[src/rtl/ecc_hamming_pkg.sv]
// Shared helpers for the Hamming decoder pipeline: codeword position arithmetic and error classes.
package ecc_hamming_pkg;

    typedef enum logic [1:0] {
        CLEAN = 2'd0,
        SEC   = 2'd1,
        DED   = 2'd2
    } err_class_e;

    function automatic bit is_pow2(input int unsigned v);
        return (v != 0) && ((v & (v - 1)) == 0);
    endfunction

    function automatic int unsigned syn_width(input int unsigned c);
        return $clog2(c + 1);
    endfunction

    // 1-based codeword position carrying data bit k: the k-th non-power-of-two position.
    function automatic int unsigned data_pos(input int unsigned k);
        int unsigned seen = 0;
        int unsigned pos  = 0;
        for (int unsigned j = 1; j < 256; j++) begin
            if (!is_pow2(j)) begin
                if (seen == k && pos == 0) pos = j;
                seen++;
            end
        end
        return pos;
    endfunction

endpackage

[src/rtl/ecc_hamming_syndrome.sv]
// Combinational Hamming syndrome plus overall parity over a C-bit codeword (positions 1..C = bits 0..C-1).
module ecc_hamming_syndrome
    import ecc_hamming_pkg::*;
#(
    parameter int C  = 7,
    parameter int SW = syn_width(C)
) (
    input  logic [C-1:0]  cw_i,
    input  logic          extra_par_i,
    output logic [SW-1:0] syn_o,
    output logic          par_o
);

    always_comb begin
        syn_o = '0;
        for (int k = 0; k < SW; k++) begin
            for (int j = 1; j <= C; j++) begin
                if (((j >> k) & 1) != 0) begin
                    syn_o[k] = syn_o[k] ^ cw_i[j-1];
                end
            end
        end
        par_o = (^cw_i) ^ extra_par_i;
    end

endmodule

[src/rtl/ecc_hamming_decoder_pipe.sv]
// Two-stage Hamming SEC/SECDED decoder, error counters only with ECC_HAMMING_ERR_CNT_EN defined.
// Latency 2 cycles; valid/ready backpressure stalls both stages and holds out_* while stalled.
module ecc_hamming_decoder_pipe
    import ecc_hamming_pkg::*;
#(
    parameter int D      = 4,
    parameter int DW     = D,
    parameter int C      = 7,
    parameter int SECDED = 1,
    localparam int P     = C - D,
    localparam int CW    = DW + P,
    localparam int EW    = syn_width(C)
) (
    input  logic          clk,
    input  logic          rst,
    input  logic          in_valid,
    output logic          in_ready,
    input  logic [CW-1:0] in_codeword,
    input  logic          in_extra_parity,
    output logic          out_valid,
    input  logic          out_ready,
    output logic [DW-1:0] out_data,
    output logic          out_sec,
    output logic          out_ded,
    output logic [EW-1:0] out_err_pos,
    input  logic          cnt_clr,
    output logic [15:0]   sec_cnt,
    output logic [15:0]   ded_cnt
);

    localparam logic [EW-1:0] CW_POS = EW'(CW);

    if (P < 2 || DW > D) begin : g_bad_cfg
        $error("ecc_hamming_decoder_pipe: configuration needs C-D >= 2 and DW <= D");
    end

    logic          s1_valid_q;
    logic [C-1:0]  s1_cw_q;
    logic [EW-1:0] s1_syn_q;
    logic          s1_par_q;
    logic [C-1:0]  cw_ext;
    logic [EW-1:0] syn;
    logic          par;
    logic          advance;

    logic          out_valid_q;
    logic [DW-1:0] out_data_q, out_data_d;
    logic          out_sec_q, out_sec_d;
    logic          out_ded_q, out_ded_d;
    logic [EW-1:0] out_pos_q, out_pos_d;
    err_class_e    cls;
    logic          flip;
    logic [C-1:0]  fixed_cw;

    // Shortened codes: positions above CW are absent and read as zero.
    always_comb begin
        cw_ext = '0;
        cw_ext[CW-1:0] = in_codeword;
    end

    ecc_hamming_syndrome #(
        .C  (C),
        .SW (EW)
    ) u_syndrome (
        .cw_i        (cw_ext),
        .extra_par_i (in_extra_parity),
        .syn_o       (syn),
        .par_o       (par)
    );

    assign advance  = !out_valid_q || out_ready;
    assign in_ready = !s1_valid_q || advance;

    always_ff @(posedge clk) begin
        if (rst) begin
            s1_valid_q <= 1'b0;
            s1_cw_q    <= '0;
            s1_syn_q   <= '0;
            s1_par_q   <= 1'b0;
        end else if (in_ready) begin
            s1_valid_q <= in_valid;
            if (in_valid) begin
                s1_cw_q  <= cw_ext;
                s1_syn_q <= syn;
                s1_par_q <= par;
            end
        end
    end

    // A syndrome pointing past CW names a zero-filled position, so it can only be a multi-bit error.
    always_comb begin
        cls  = CLEAN;
        flip = 1'b0;
        if (SECDED != 0 && s1_par_q) begin
            if (s1_syn_q == '0) begin
                cls = SEC;
            end else if (s1_syn_q <= CW_POS) begin
                cls  = SEC;
                flip = 1'b1;
            end else begin
                cls = DED;
            end
        end else if (s1_syn_q != '0) begin
            if (SECDED == 0 && s1_syn_q <= CW_POS) begin
                cls  = SEC;
                flip = 1'b1;
            end else begin
                cls = DED;
            end
        end
    end

    always_comb begin
        fixed_cw = s1_cw_q;
        for (int j = 1; j <= C; j++) begin
            if (flip && s1_syn_q == EW'(j)) fixed_cw[j-1] = ~s1_cw_q[j-1];
        end
    end

    for (genvar k = 0; k < DW; k++) begin : g_data
        assign out_data_d[k] = fixed_cw[data_pos(k) - 1];
    end

    assign out_sec_d = (cls == SEC);
    assign out_ded_d = (cls == DED);
    assign out_pos_d = flip ? s1_syn_q : '0;

    always_ff @(posedge clk) begin
        if (rst) begin
            out_valid_q <= 1'b0;
            out_data_q  <= '0;
            out_sec_q   <= 1'b0;
            out_ded_q   <= 1'b0;
            out_pos_q   <= '0;
        end else if (advance) begin
            out_valid_q <= s1_valid_q;
            if (s1_valid_q) begin
                out_data_q <= out_data_d;
                out_sec_q  <= out_sec_d;
                out_ded_q  <= out_ded_d;
                out_pos_q  <= out_pos_d;
            end
        end
    end

    assign out_valid   = out_valid_q;
    assign out_data    = out_data_q;
    assign out_sec     = out_sec_q;
    assign out_ded     = out_ded_q;
    assign out_err_pos = out_pos_q;

`ifdef ECC_HAMMING_ERR_CNT_EN
    logic [15:0] sec_cnt_q, ded_cnt_q;
    logic        out_fire;

    assign out_fire = out_valid_q && out_ready;

    always_ff @(posedge clk) begin
        if (rst || cnt_clr) begin
            sec_cnt_q <= '0;
            ded_cnt_q <= '0;
        end else if (out_fire) begin
            if (out_sec_q && sec_cnt_q != 16'hFFFF) sec_cnt_q <= sec_cnt_q + 16'd1;
            if (out_ded_q && ded_cnt_q != 16'hFFFF) ded_cnt_q <= ded_cnt_q + 16'd1;
        end
    end

    assign sec_cnt = sec_cnt_q;
    assign ded_cnt = ded_cnt_q;
`else
    logic unused_cnt_clr;
    assign unused_cnt_clr = cnt_clr;
    assign sec_cnt        = '0;
    assign ded_cnt        = '0;
`endif

endmodule

[config.mk]
export PLATFORM = ihp-sg13g2
export DESIGN_NAME = ecc_hamming_decoder_pipe
export DESIGN_NICKNAME = d
export VERILOG_FILES = /design/src/rtl/ecc_hamming_pkg.sv /design/src/rtl/ecc_hamming_syndrome.sv /design/src/rtl/ecc_hamming_decoder_pipe.sv
export SDC_FILE = /design/constraint.sdc
export NUM_CORES = 1
export LEC_CHECK = 0
export BUFFER_PORTS_ARGS = -buffer_cell sg13g2_buf_2
export CAP_MARGIN = 20
export CORE_ASPECT_RATIO = 1.2
export CORE_UTILIZATION = 40
export CTS_CLUSTER_DIAMETER = 30
export DETAILED_ROUTE_END_ITERATION = 8
export PLACE_DENSITY = 0.69
export REMOVE_ABC_BUFFERS = 1
export SLEW_MARGIN = 20
export SYNTH_ARGS = -nofsm -noshare
export SYNTH_HDL_FRONTEND = slang
export SYNTH_SLANG_ARGS = --single-unit
[constraint.sdc]
create_clock -name clk -period 1.27 [get_ports clk]
set_clock_uncertainty 0.15 [all_clocks]
set_input_delay 0.254 -clock clk [delete_from_list [all_inputs] [get_ports clk]]
set_output_delay 0.254 -clock clk [all_outputs]
set_load 0.01 [all_outputs]
-- After elaboration in Yosys (flattened, before gate mapping)
Index checks and enable logic that the tools add are counted.
- output and inout bits: 43
- bits of input ports: 13
- register bits: 22
- word-level logic and storage cells: 51
- eq/ne operators: 6
- mux-type cells: 9
- reductions and logical operators: 13
- bitwise operators: 14
- operator list (operator ; count):
    $xor A1 B1 Y1 ; 10
    $eq A3 B3 Y1 const B ; 3
    $reduce_xor A7 Y1 ; 1
    $mux W1 ; 6
    $logic_and A1 B1 Y1 ; 4
    $mux W2 ; 2
    $not A1 Y1 ; 4
    $reduce_and A2 Y1 ; 2
    $eq A3 B2 Y1 const B ; 1
    $logic_not A3 Y1 ; 1
    $mux W3 ; 1
    $reduce_bool A3 Y1 ; 1
    $eq A2 B1 Y1 const B ; 1
    $eq A2 B2 Y1 const B ; 1
    $logic_not A1 Y1 ; 2
    $logic_or A1 B1 Y1 ; 2

-- Logic depth before layout (Yosys ltp)
Gate-level depths: netlist of the first run.
- depth in word-level cells: 5
- depth in mapped cells: 6
- gate-level depth less buffers: 5

-- Hierarchy
Synthesis of the first run repeated with hierarchy kept, for this count alone.
- cells, all modules: 148
- area total of the unflattened synthesis: 2248.0 sq um
- by module, submodules not included (module ; times used ; cells an instance ; area each (sq um) ; sequential area each (sq um)):
    ecc_hamming_decoder_pipe ; 1 ; 137 ; 2088.4 ; 930.8
    ecc_hamming_syndrome ; 1 ; 11 ; 159.7 ; 0.0

-- Worst setup path after synthesis of the first run
No wires, ideal clock.
- kind: input port to flip-flop
- start point: input out_ready
- end point: register s1_par_q
- library setup time: 0.123 ns
- arrival time: 0.809 ns
- slack: 0.188 ns
- stages: 6
- data required time: 0.997 ns
- path through: nand2b_2 -> or2_2 -> and2_1 -> buf_4 -> o21ai_1 -> a21oi_1
- longest elaborated chain between the ends: 3
- RTL lines (item ; line ; RTL):
    from (decl) ; ecc_hamming_decoder_pipe.sv:21 ; input logic out_ready,
    $logic_or A1 B1 Y1 ; ecc_hamming_decoder_pipe.sv:71 ; assign advance = !out_valid_q || out_ready;
    $logic_or A1 B1 Y1 ; ecc_hamming_decoder_pipe.sv:72 ; assign in_ready = !s1_valid_q || advance;
    via in_ready ; ecc_hamming_decoder_pipe.sv:17 ; output logic in_ready,
    $reduce_and A2 Y1 (no source line) ; - ;
    to (signal assigned) ; ecc_hamming_decoder_pipe.sv:85 ; s1_par_q <= par;
    to (decl) ; ecc_hamming_decoder_pipe.sv:40 ; logic s1_par_q;
The timed path passes the listed nets, and every way through them passes these cells.
A chain may end at the register's enable or synchronous reset.

-- Final worst setup path of the first run
- start point: register out_valid_q, in the netlist out_valid
- end point: output in_ready
- longest elaborated chain between the ends: 3
- RTL lines (item ; line ; RTL):
    from (decl) ; ecc_hamming_decoder_pipe.sv:46 ; logic out_valid_q;
    from (signal assigned) ; ecc_hamming_decoder_pipe.sv:136 ; out_valid_q <= s1_valid_q;
    $logic_not A1 Y1 ; ecc_hamming_decoder_pipe.sv:71 ;
    $logic_or A1 B1 Y1 ; ecc_hamming_decoder_pipe.sv:71 ;
    $logic_or A1 B1 Y1 ; ecc_hamming_decoder_pipe.sv:72 ;
    to (decl) ; ecc_hamming_decoder_pipe.sv:17 ;
Every way passes these cells.

==> flow_metrics.py, run 1 <==
metrics = {
    "clock_tree": {
        "cts_sinks": 19,
        "root_buffer": "buf_4",
        "clock_latency_ns": 0.18,
        "ctsHoldBuffers": 0,
        "cts_tree": "done",
        "clock_path_buffers": 2,
        "postCtsSetupBuffers": 0,
        "cts_buffers": 5,
        "clkTransAtPathRegs_ns": 0.04,
        "htree_levels": 2,
        "ctsResizeCount": 0,
    },
    "sta": {
        "grt_setup_unrepaired": "false",
        "fmax_mhz": 851,
        "whs_ns": 0.0899,
        "period_minus_slack_ns": 1.18,
        "drv_fanout": 0,
        "fin_crit_sh": 0.925,
        "finalSetupViolations": 0,
        "worst_pin_slew_ns": 0.152,
        "tns_ns": 0,
        "slew_viol_final": 0,
        "maxSlewHeadroom": 0.939,
        "finalHoldViolCount": 0,
    },
    "floorplan": {
        "ios": 56,
        "die_y_um": 113,
        "initial_utilization": 0.415,
        "fp-row-count": 20,
        "die-area_um2": 11300,
        "coreArea_um2": 4900,
        "tap_cells": 0,
        "die_x_um": 100,
    },
    "detailed_routing": {
        "totalWireLength_mm": 3.53,
        "drtIter0Drc": 30,
        "num_vias": 837,
        "routedLengthmetal2_mm": 1.99,
        "ant_nets": 0,
        "via_per_inst": 4.43,
        "post_drt_wl_per_cell_um": 18.7,
        "metal4WireLength_um": 15,
        "drcViolationCount": 0,
        "dr.pass1.iters": 4,
        "metal3_length_mm": 1.53,
    },
    "grt": {
        "grt_pass1_vias": 918,
        "grt_usage": 0.0459,
        "grt_max_degree": 9,
        "antenna_found_initial": 0,
        "grt_overflow": 0,
        "grt_pass1_wl_mm": 5.54,
    },
    "critical_path": {
        "reg2reg_depth": 6,
        "ff2ff_setup_slack_ns": 0.26,
        "crit_required_ns": 0.87,
        "path_cells": "nand2b_2 -> or2_2 -> buf_1 -> buf_2",
        "max_stage_delay_ns": 0.19,
        "cpMaxStageDelayCell": "dfrbpq_1",
        "startpoint_type": "flop",
        "criticalPathCategory": "flop to output pin",
        "r2r_end": "s1_cw_q[5]",
        "rr_startpoint": "out_valid",
        "critPathCaptureType": "output pin",
        "crit_arrival_ns": 0.77,
        "worst-path-max-fanout": 4,
    },
    "power_and_ir_drop": {
        "leakage_nw": 160,
        "irDropWorstVdd_mv": 3.39,
        "powerDensity_nw_per_um2": 537,
    },
    "cells_and_area": {
        "drive_gt1_frac": 0.169,
        "fin_cells": 189,
        "final_cell_mix": "tielo, buf_2, dfrbpq_1, tiehi, nor2_1",
        "layout.nets": 203,
        "final_common_cell": "tielo",
        "area_growth_pct": 19.5,
        "diodes": 0,
    },
    "logic_synthesis": {
        "synth_warnings": 1,
        "synth_area_um2": 2030,
        "synth_compound_area_frac": 0.0580,
        "yosys.area_share.xor_xnor": 0.114,
        "synth_top_area_share": 0.458,
        "synth_comb_area_leader": "simple AND/OR/NAND/NOR gates",
        "synthMuxAreaShare": 0,
        "synthTopCellsByArea": "dfrbpq_1, buf_1, xnor2_1",
        "yosysSeqAreaShare": 0.458,
        "avgSynthCellArea_um2": 14.2,
        "ys_ff_latch": 19,
        "netlist_instances": 143,
        "yosysTopAreaCell": "dfrbpq_1",
        "synth-main-ff-cell": "dfrbpq_1",
        "synth_cell_types": 19,
        "synthSimpleGateAreaFrac": 0.207,
    },
    "min_path": {
        "min_to": "s1_cw_q[4]",
        "whs_path_depth": 2,
        "hold_class": "primary input to flop",
        "min-delay-start": "rst",
    },
    "placed_design": {
        "place_inst": 183,
        "place_congestion": 0.551,
        "hpwl_mm": 3.06,
        "portBuffers": 22,
    },
    "job": {
        "drv_cap": 0,
    },
    "outcome": {
        "status": "finished clean",
    },
}
-- metrics by stage --
step	setup WS, ns	power, W	util	instance area, µm²
floorplan	0.186	0.000981	-	2100
global placement	0.0928	0.00103	0.480	2350
detailed placement	0.0833	0.00104	0.480	2350
CTS	0.0752	0.00131	0.496	2430
global route	0.0280	0.00136	0.496	2430
finish	0.0948	0.00130	0.496	2430
-- critical path: cells and delay by family, from the launching register on --
family / cells / cell delay (ns)
and+or+nand+nor: 2 / 0.21
buffers and inverters: 2 / 0.18
DFF: 1 / 0.19
-- kinds of logic after synthesis --
family | after synthesis
xor+xnor | 16
other cells | 2
flops | 19
simple gates | 50
buf+inv | 43
compound gates | 13
-- synth_stat cells (3+ instances only) --
cell and instances:
xnor2_1 14, a21oi_1 12, buf_1 35, nand4_1 4, nor2_1 15, inv_1 6, nor3_1 9, nand2_1 13
nand3_1 3, dfrbpq_1 19
-- worst max-delay path by stage --
stage	end	startpoint	slack [ns]
CTS	in_ready	out_valid	0.08
finish	in_ready	out_valid	0.09
detailed placement	s1_cw_q[5]	out_ready	0.08
global placement	s1_cw_q[6]	out_ready	0.09
global route	in_ready	s1_valid_q	0.03
floorplan	s1_par_q	out_ready	0.19
-- layout make-up --
type | count | area, µm²
Clock buffer | 5 | 72.6
Clock inverter | 1 | 5.44
Fill cell | 304 | 2470
Inverter | 6 | 32.7
Multi-Input combinational cell | 79 | 771
Sequential cell | 19 | 931
Tie cell | 51 | 370
Timing Repair Buffer | 28 | 245
-- layer usage --
| layer | share of wire | track usage |
|---|---|---|
| Metal5 | 0 | 0 |
| Metal3 | 0.43 | 0.0745 |
| Metal2 | 0.56 | 0.113 |
| Metal4 | 0.0042 | 0 |
-- where the power goes --
| group | internal, W | switching [W] |
|---|---|---|
| sequential | 0.000853 | 0.0000215 |
| clock | 0.000147 | 0.000123 |
| combinational | 0.0000623 | 0.0000970 |
-- registers in the layout, summed over array words and instances (netlist names) --
name and count:
s1_par_q 1, s1_syn_q 3, out_valid 1, out_sec 1
s1_valid_q 1, out_err_pos 3, out_ded 1, out_data 4
s1_cw_q 4
Power figures use the tool's default switching activity.
==> run 2: changes to the inputs <==
PLACE_DENSITY = 0.67   (was 0.69)
SYNTH_HIERARCHICAL = 1   (was default)
==> flow_metrics.py, run 2 <==
metrics = {
    "critical_path": {
        "startpoint_type": "flop",
        "crit_required_ns": 0.87,
        "path_cells": "nand3b_1 -> buf_2",
        "critPathTopFamily": "flip-flops",
        "worst-path-max-fanout": 7,
        "max_stage_delay_ns": 0.26,
        "criticalPathCategory": "flop to output pin",
        "cpMaxStageDelayCell": "dfrbpq_1",
        "path_buf_inv": 1,
        "crit_arrival_ns": 0.75,
        "critPathCaptureType": "output pin",
    },
    "sta": {
        "finalSetupViolations": 0,
        "fin_crit_sh": 0.907,
        "slew_viol_final": 0,
        "fmax_mhz": 869,
        "maxSlewHeadroom": 0.917,
        "grt_setup_unrepaired": "false",
        "drv_fanout": 0,
        "worst_pin_slew_ns": 0.207,
        "finalHoldViolCount": 0,
        "period_minus_slack_ns": 1.15,
    },
    "floorplan": {
        "die_x_um": 103,
        "tap_cells": 0,
        "coreArea_um2": 5410,
        "die_y_um": 117,
        "die-area_um2": 12100,
        "fp-row-count": 21,
        "ios": 56,
        "initial_utilization": 0.415,
    },
    "grt": {
        "grt_max_degree": 9,
        "grt_usage": 0.0487,
        "antenna_found_initial": 0,
        "grt_overflow": 0,
        "grt_pass1_wl_mm": 6.38,
        "grt_pass1_vias": 1012,
    },
    "logic_synthesis": {
        "synth_most_common_cell": "buf_1",
        "synthTopCellsByArea": "dfrbpq_1, buf_1, nor2b_1",
        "synth_top_area_share": 0.414,
        "yosysSeqAreaShare": 0.414,
        "avgSynthCellArea_um2": 15.2,
        "netlist_instances": 148,
        "yosysTopAreaCell": "dfrbpq_1",
        "ys_ff_latch": 19,
        "synth_cell_types": 23,
        "synth_warnings": 4,
        "synthTopCellsByCount": "buf_1, nor2b_1, dfrbpq_1, a21oi_1, mux2_1",
        "synth-main-ff-cell": "dfrbpq_1",
        "synth_area_um2": 2250,
    },
    "clock_tree": {
        "cts_buffers": 5,
        "clock_path_buffers": 2,
        "ctsHoldBuffers": 0,
        "postCtsSetupBuffers": 0,
        "clkTransAtPathRegs_ns": 0.04,
        "cts_sinks": 19,
        "cts_tree": "done",
        "root_buffer": "buf_4",
        "htree_levels": 2,
        "ctsResizeCount": 0,
        "clock_latency_ns": 0.18,
    },
    "cells_and_area": {
        "layout.nets": 216,
        "stdcell_area_um2": 2680,
        "area_growth_pct": 19.2,
        "n_fill_cell": 349,
        "drive_gt1_frac": 0.134,
        "final_common_cell": "tielo",
        "diodes": 0,
        "final_cell_mix": "tielo, buf_2, nor2b_1",
    },
    "power_and_ir_drop": {
        "irDropWorstVdd_mv": 2.89,
        "powerDensity_nw_per_um2": 510,
        "leakage_nw": 176,
        "total_power_w": 0.00137,
    },
    "outcome": {
        "status": "finished clean",
    },
    "detailed_routing": {
        "post_drt_wl_per_cell_um": 20.3,
        "dr.max_layer_used": "Metal4",
        "routedLengthmetal2_mm": 2.48,
        "dr.pass1.iters": 4,
        "num_vias": 961,
        "metal3_length_mm": 1.59,
        "ant_nets": 0,
        "via_per_inst": 4.76,
        "totalWireLength_mm": 4.10,
        "drcViolationCount": 0,
        "metal4WireLength_um": 34,
        "drtIter0Drc": 48,
    },
    "placed_design": {
        "hpwl_mm": 3.48,
        "postPlaceCellArea_um2": 2600,
        "place_congestion": 0.505,
        "portBuffers": 22,
    },
    "min_path": {
        "hold_class": "primary input to flop",
    },
    "job": {
        "drv_cap": 0,
    },
}
## run 2: cell count changes after synthesis, sizes merged, moves of 4 or more
cell / delta
xnor2: -7
nor2b: +20
nand2: -15
and2: +4
nor3: -8
nor2: -15
and4: +5
o21ai: +4
mux2: +8
nor4: +5
## run 2: final cells by class
class	count	area, µm²	share of cell area
Multi-Input combinational cell	85	969	0.362
Sequential cell	19	931	0.347
Tie cell	51	370	0.138
Timing Repair Buffer	38	316	0.118
Clock buffer	5	72.6	0.0271
Inverter	3	16.3	0.00609
Clock inverter	1	5.44	0.00203
## run 2: final timing paths
kind | from | end | slack, ns | cells past startpoint
worst max-delay path | out_valid | in_ready | 0.12 | 2
worst min-delay path | in_valid | s1_valid_q | 0.09 | 3
worst max register to register | out_valid | s1_syn_q[0] | 0.17 | 3
worst min register to register | out_data[2] | out_data[2] | 0.15 | 2
## run 2: tightest hold or removal path, stage by stage
cell	delay [ns]
buf_2	0.06
inv_1	0.03
a21oi_1	0.05
## run 2: cells by family (layout without fill, tap and decap cells)
logic type / count (synthesis) / count (layout) / share of synthesized area
flops: 19 / 19 / 0.414
compound gates: 19 / 19 / 0.0839
other cells: 2 / 51 / 0.00646
simple gates: 47 / 47 / 0.211
buf+inv: 42 / 47 / 0.149
mux: 8 / 8 / 0.0646
xor+xnor: 11 / 11 / 0.0710
## run 2: where the power goes
group	internal (W)	total (W)	switching (W)
registers	0.000859	0.000884	0.0000250
clock network	0.000147	0.000274	0.000127
logic	0.000105	0.000210	0.000104
total	0.00111	0.00137	0.000256
## run 2: stage by stage
step | instances | utilization | worst slack (ns) | hold slack, ns | setup TNS [ns]
after global placement | 196 | 0.481 | -0.0150 | 0.140 | -0.0150
after detailed placement | 196 | 0.481 | -0.0415 | 0.139 | -0.0506
after floorplan | 158 | - | 0.0475 | 0.149 | 0
final | 202 | 0.495 | 0.119 | 0.0891 | 0
after CTS | 202 | 0.495 | 0.0992 | 0.0820 | 0
after global routing | 202 | 0.495 | 0.0341 | 0.0817 | 0
## run 2: per-layer routing
layer	global-route usage	vias up
Metal1	-	543
Metal2	0.135	412
Metal3	0.0683	6
Metal4	0	0
Metal5	0	-
==> run 3: changes to the inputs <==
CORE_UTILIZATION = 25   (was 40)
PLACE_DENSITY = default   (was 0.67)
==> flow_metrics.py, run 3 (synthesized netlist as in run 2, its figures left out) <==
metrics = {
    "placed_design": {
        "portBuffers": 22,
        "hpwl_mm": 3.43,
        "place_congestion": 0.497,
        "place_inst": 195,
        "postPlaceCellArea_um2": 2610,
        "dp_slack_ns": -0.0324,
    },
    "power_and_ir_drop": {
        "total_power_w": 0.00137,
        "p_int_w": 0.00111,
        "powerDensity_nw_per_um2": 508,
        "clkPwrFrac": 0.198,
        "leakage_nw": 383,
        "p_sw_frac": 0.185,
        "irDropWorstVdd_mv": 2.19,
        "p_comb_frac": 0.153,
        "switching_power_w": 0.000252,
        "sequentialPowerShare": 0.649,
    },
    "cells_and_area": {
        "area_growth_pct": 19.6,
        "diodes": 0,
        "fin_cells": 201,
        "stdcell_area_um2": 2690,
        "final_cell_mix": "tielo, buf_2, nor2b_1",
        "drive_gt1_frac": 0.139,
        "layout.nets": 215,
        "final_common_cell": "tielo",
    },
    "sta": {
        "period_minus_slack_ns": 1.14,
        "worst_pin_slew_ns": 0.218,
        "worst_slack_ns": 0.134,
        "fmax_mhz": 881,
        "fin_crit_sh": 0.894,
        "whs_ns": 0.0939,
        "finalHoldViolCount": 0,
        "finalSetupViolations": 0,
        "grt_setup_unrepaired": "false",
        "drv_fanout": 0,
        "maxSlewHeadroom": 0.913,
        "slew_viol_final": 0,
    },
    "grt": {
        "grt_overflow": 0,
        "grt_pass1_wl_mm": 6.31,
        "antenna_found_initial": 0,
        "grt_usage": 0.0332,
        "grt_max_degree": 9,
        "grt_pass1_vias": 1014,
    },
    "critical_path": {
        "criticalPathCategory": "flop to output pin",
        "crit_required_ns": 0.87,
        "reg2reg_depth": 4,
        "worst-path-max-fanout": 7,
        "startpoint_type": "flop",
        "r2r_end": "out_data[3]",
        "rr_startpoint": "out_valid",
        "crit_arrival_ns": 0.73,
        "ff2ff_setup_slack_ns": 0.18,
        "worstSetupStartpoint": "out_valid",
        "critPathCaptureType": "output pin",
    },
    "clock_tree": {
        "ctsHoldBuffers": 0,
        "cts_buffers": 5,
        "htree_levels": 2,
        "clock_path_buffers": 2,
        "root_buffer": "buf_4",
        "cts_tree": "done",
        "postCtsSetupBuffers": 0,
        "clock_latency_ns": 0.18,
        "ctsResizeCount": 0,
        "clkTransAtPathRegs_ns": 0.04,
        "cts_sinks": 19,
    },
    "job": {
        "drv_cap": 0,
    },
    "floorplan": {
        "die_y_um": 139,
        "tap_cells": 0,
        "die-area_um2": 16900,
        "die_x_um": 122,
        "ios": 56,
        "coreArea_um2": 8770,
        "initial_utilization": 0.256,
        "fp-row-count": 27,
    },
    "detailed_routing": {
        "ant_nets": 0,
        "metal4WireLength_um": 44,
        "drcViolationCount": 0,
        "num_vias": 949,
        "post_drt_wl_per_cell_um": 20.6,
        "via_per_inst": 4.72,
        "routedLengthmetal2_mm": 2.38,
        "dr.pass1.iters": 4,
        "drtIter0Drc": 33,
        "totalWireLength_mm": 4.15,
        "metal3_length_mm": 1.72,
    },
    "min_path": {
        "whs_path_depth": 3,
        "min-delay-start": "in_valid",
        "hold_class": "primary input to flop",
        "min_to": "s1_valid_q",
    },
    "outcome": {
        "status": "finished clean",
    },
}
[run 3: critical path, cell delays in order, from the launching register on]
cell and delay (ns):
dfrbpq_1 0.26, nand3b_1 0.17, buf_2 0.12
[run 3: routing by layer]
layer   share of wire  up-vias  GRT usage
Metal5              0        -          0
Metal4          0.011        0          0
Metal2           0.57      397     0.0807
Metal1              -      540          -
Metal3           0.42       12     0.0542
[run 3: worst max path at each step]
| stage | end | slack [ns] | cells after the start |
|---|---|---|---|
| 3_3_place_gp | s1_par_q | -0.02 | 7 |
| 6_report | in_ready | 0.13 | 2 |
| 5_1_grt | in_ready | 0.05 | 2 |
| 2_1_floorplan | s1_par_q | 0.05 | 6 |
| 3_5_place_dp | s1_par_q | -0.03 | 7 |
| 4_1_cts | in_ready | 0.12 | 2 |
[run 3: area by class of cell]
| class | instances | area (µm²) |
|---|---|---|
| clock inverter | 1 | 5.44 |
| timing repair buffer | 37 | 325 |
| inverter | 3 | 16.3 |
| clock buffer | 5 | 72.6 |
| sequential | 19 | 931 |
| multi-input combinational | 85 | 969 |
| tie | 51 | 370 |
| fill | 619 | 6080 |
[run 3: power by group through the flow]
stage               logic [W]  registers, W  clock network [W]
floorplan            0.000138      0.000891                  0
CTS                  0.000205      0.000886           0.000283
detailed placement   0.000205      0.000895                  0
global route         0.000231      0.000890           0.000307
finish               0.000208      0.000886           0.000270
global placement     0.000202      0.000893                  0
[run 3: stage by stage]
| step | setup TNS (ns) | util |
|---|---|---|
| 2_1_floorplan | 0 | - |
| 3_3_place_gp | -0.0158 | 0.298 |
| 3_5_place_dp | -0.0422 | 0.298 |
| 4_1_cts | 0 | 0.307 |
| 5_1_grt | 0 | 0.307 |
| 6_report | 0 | 0.307 |
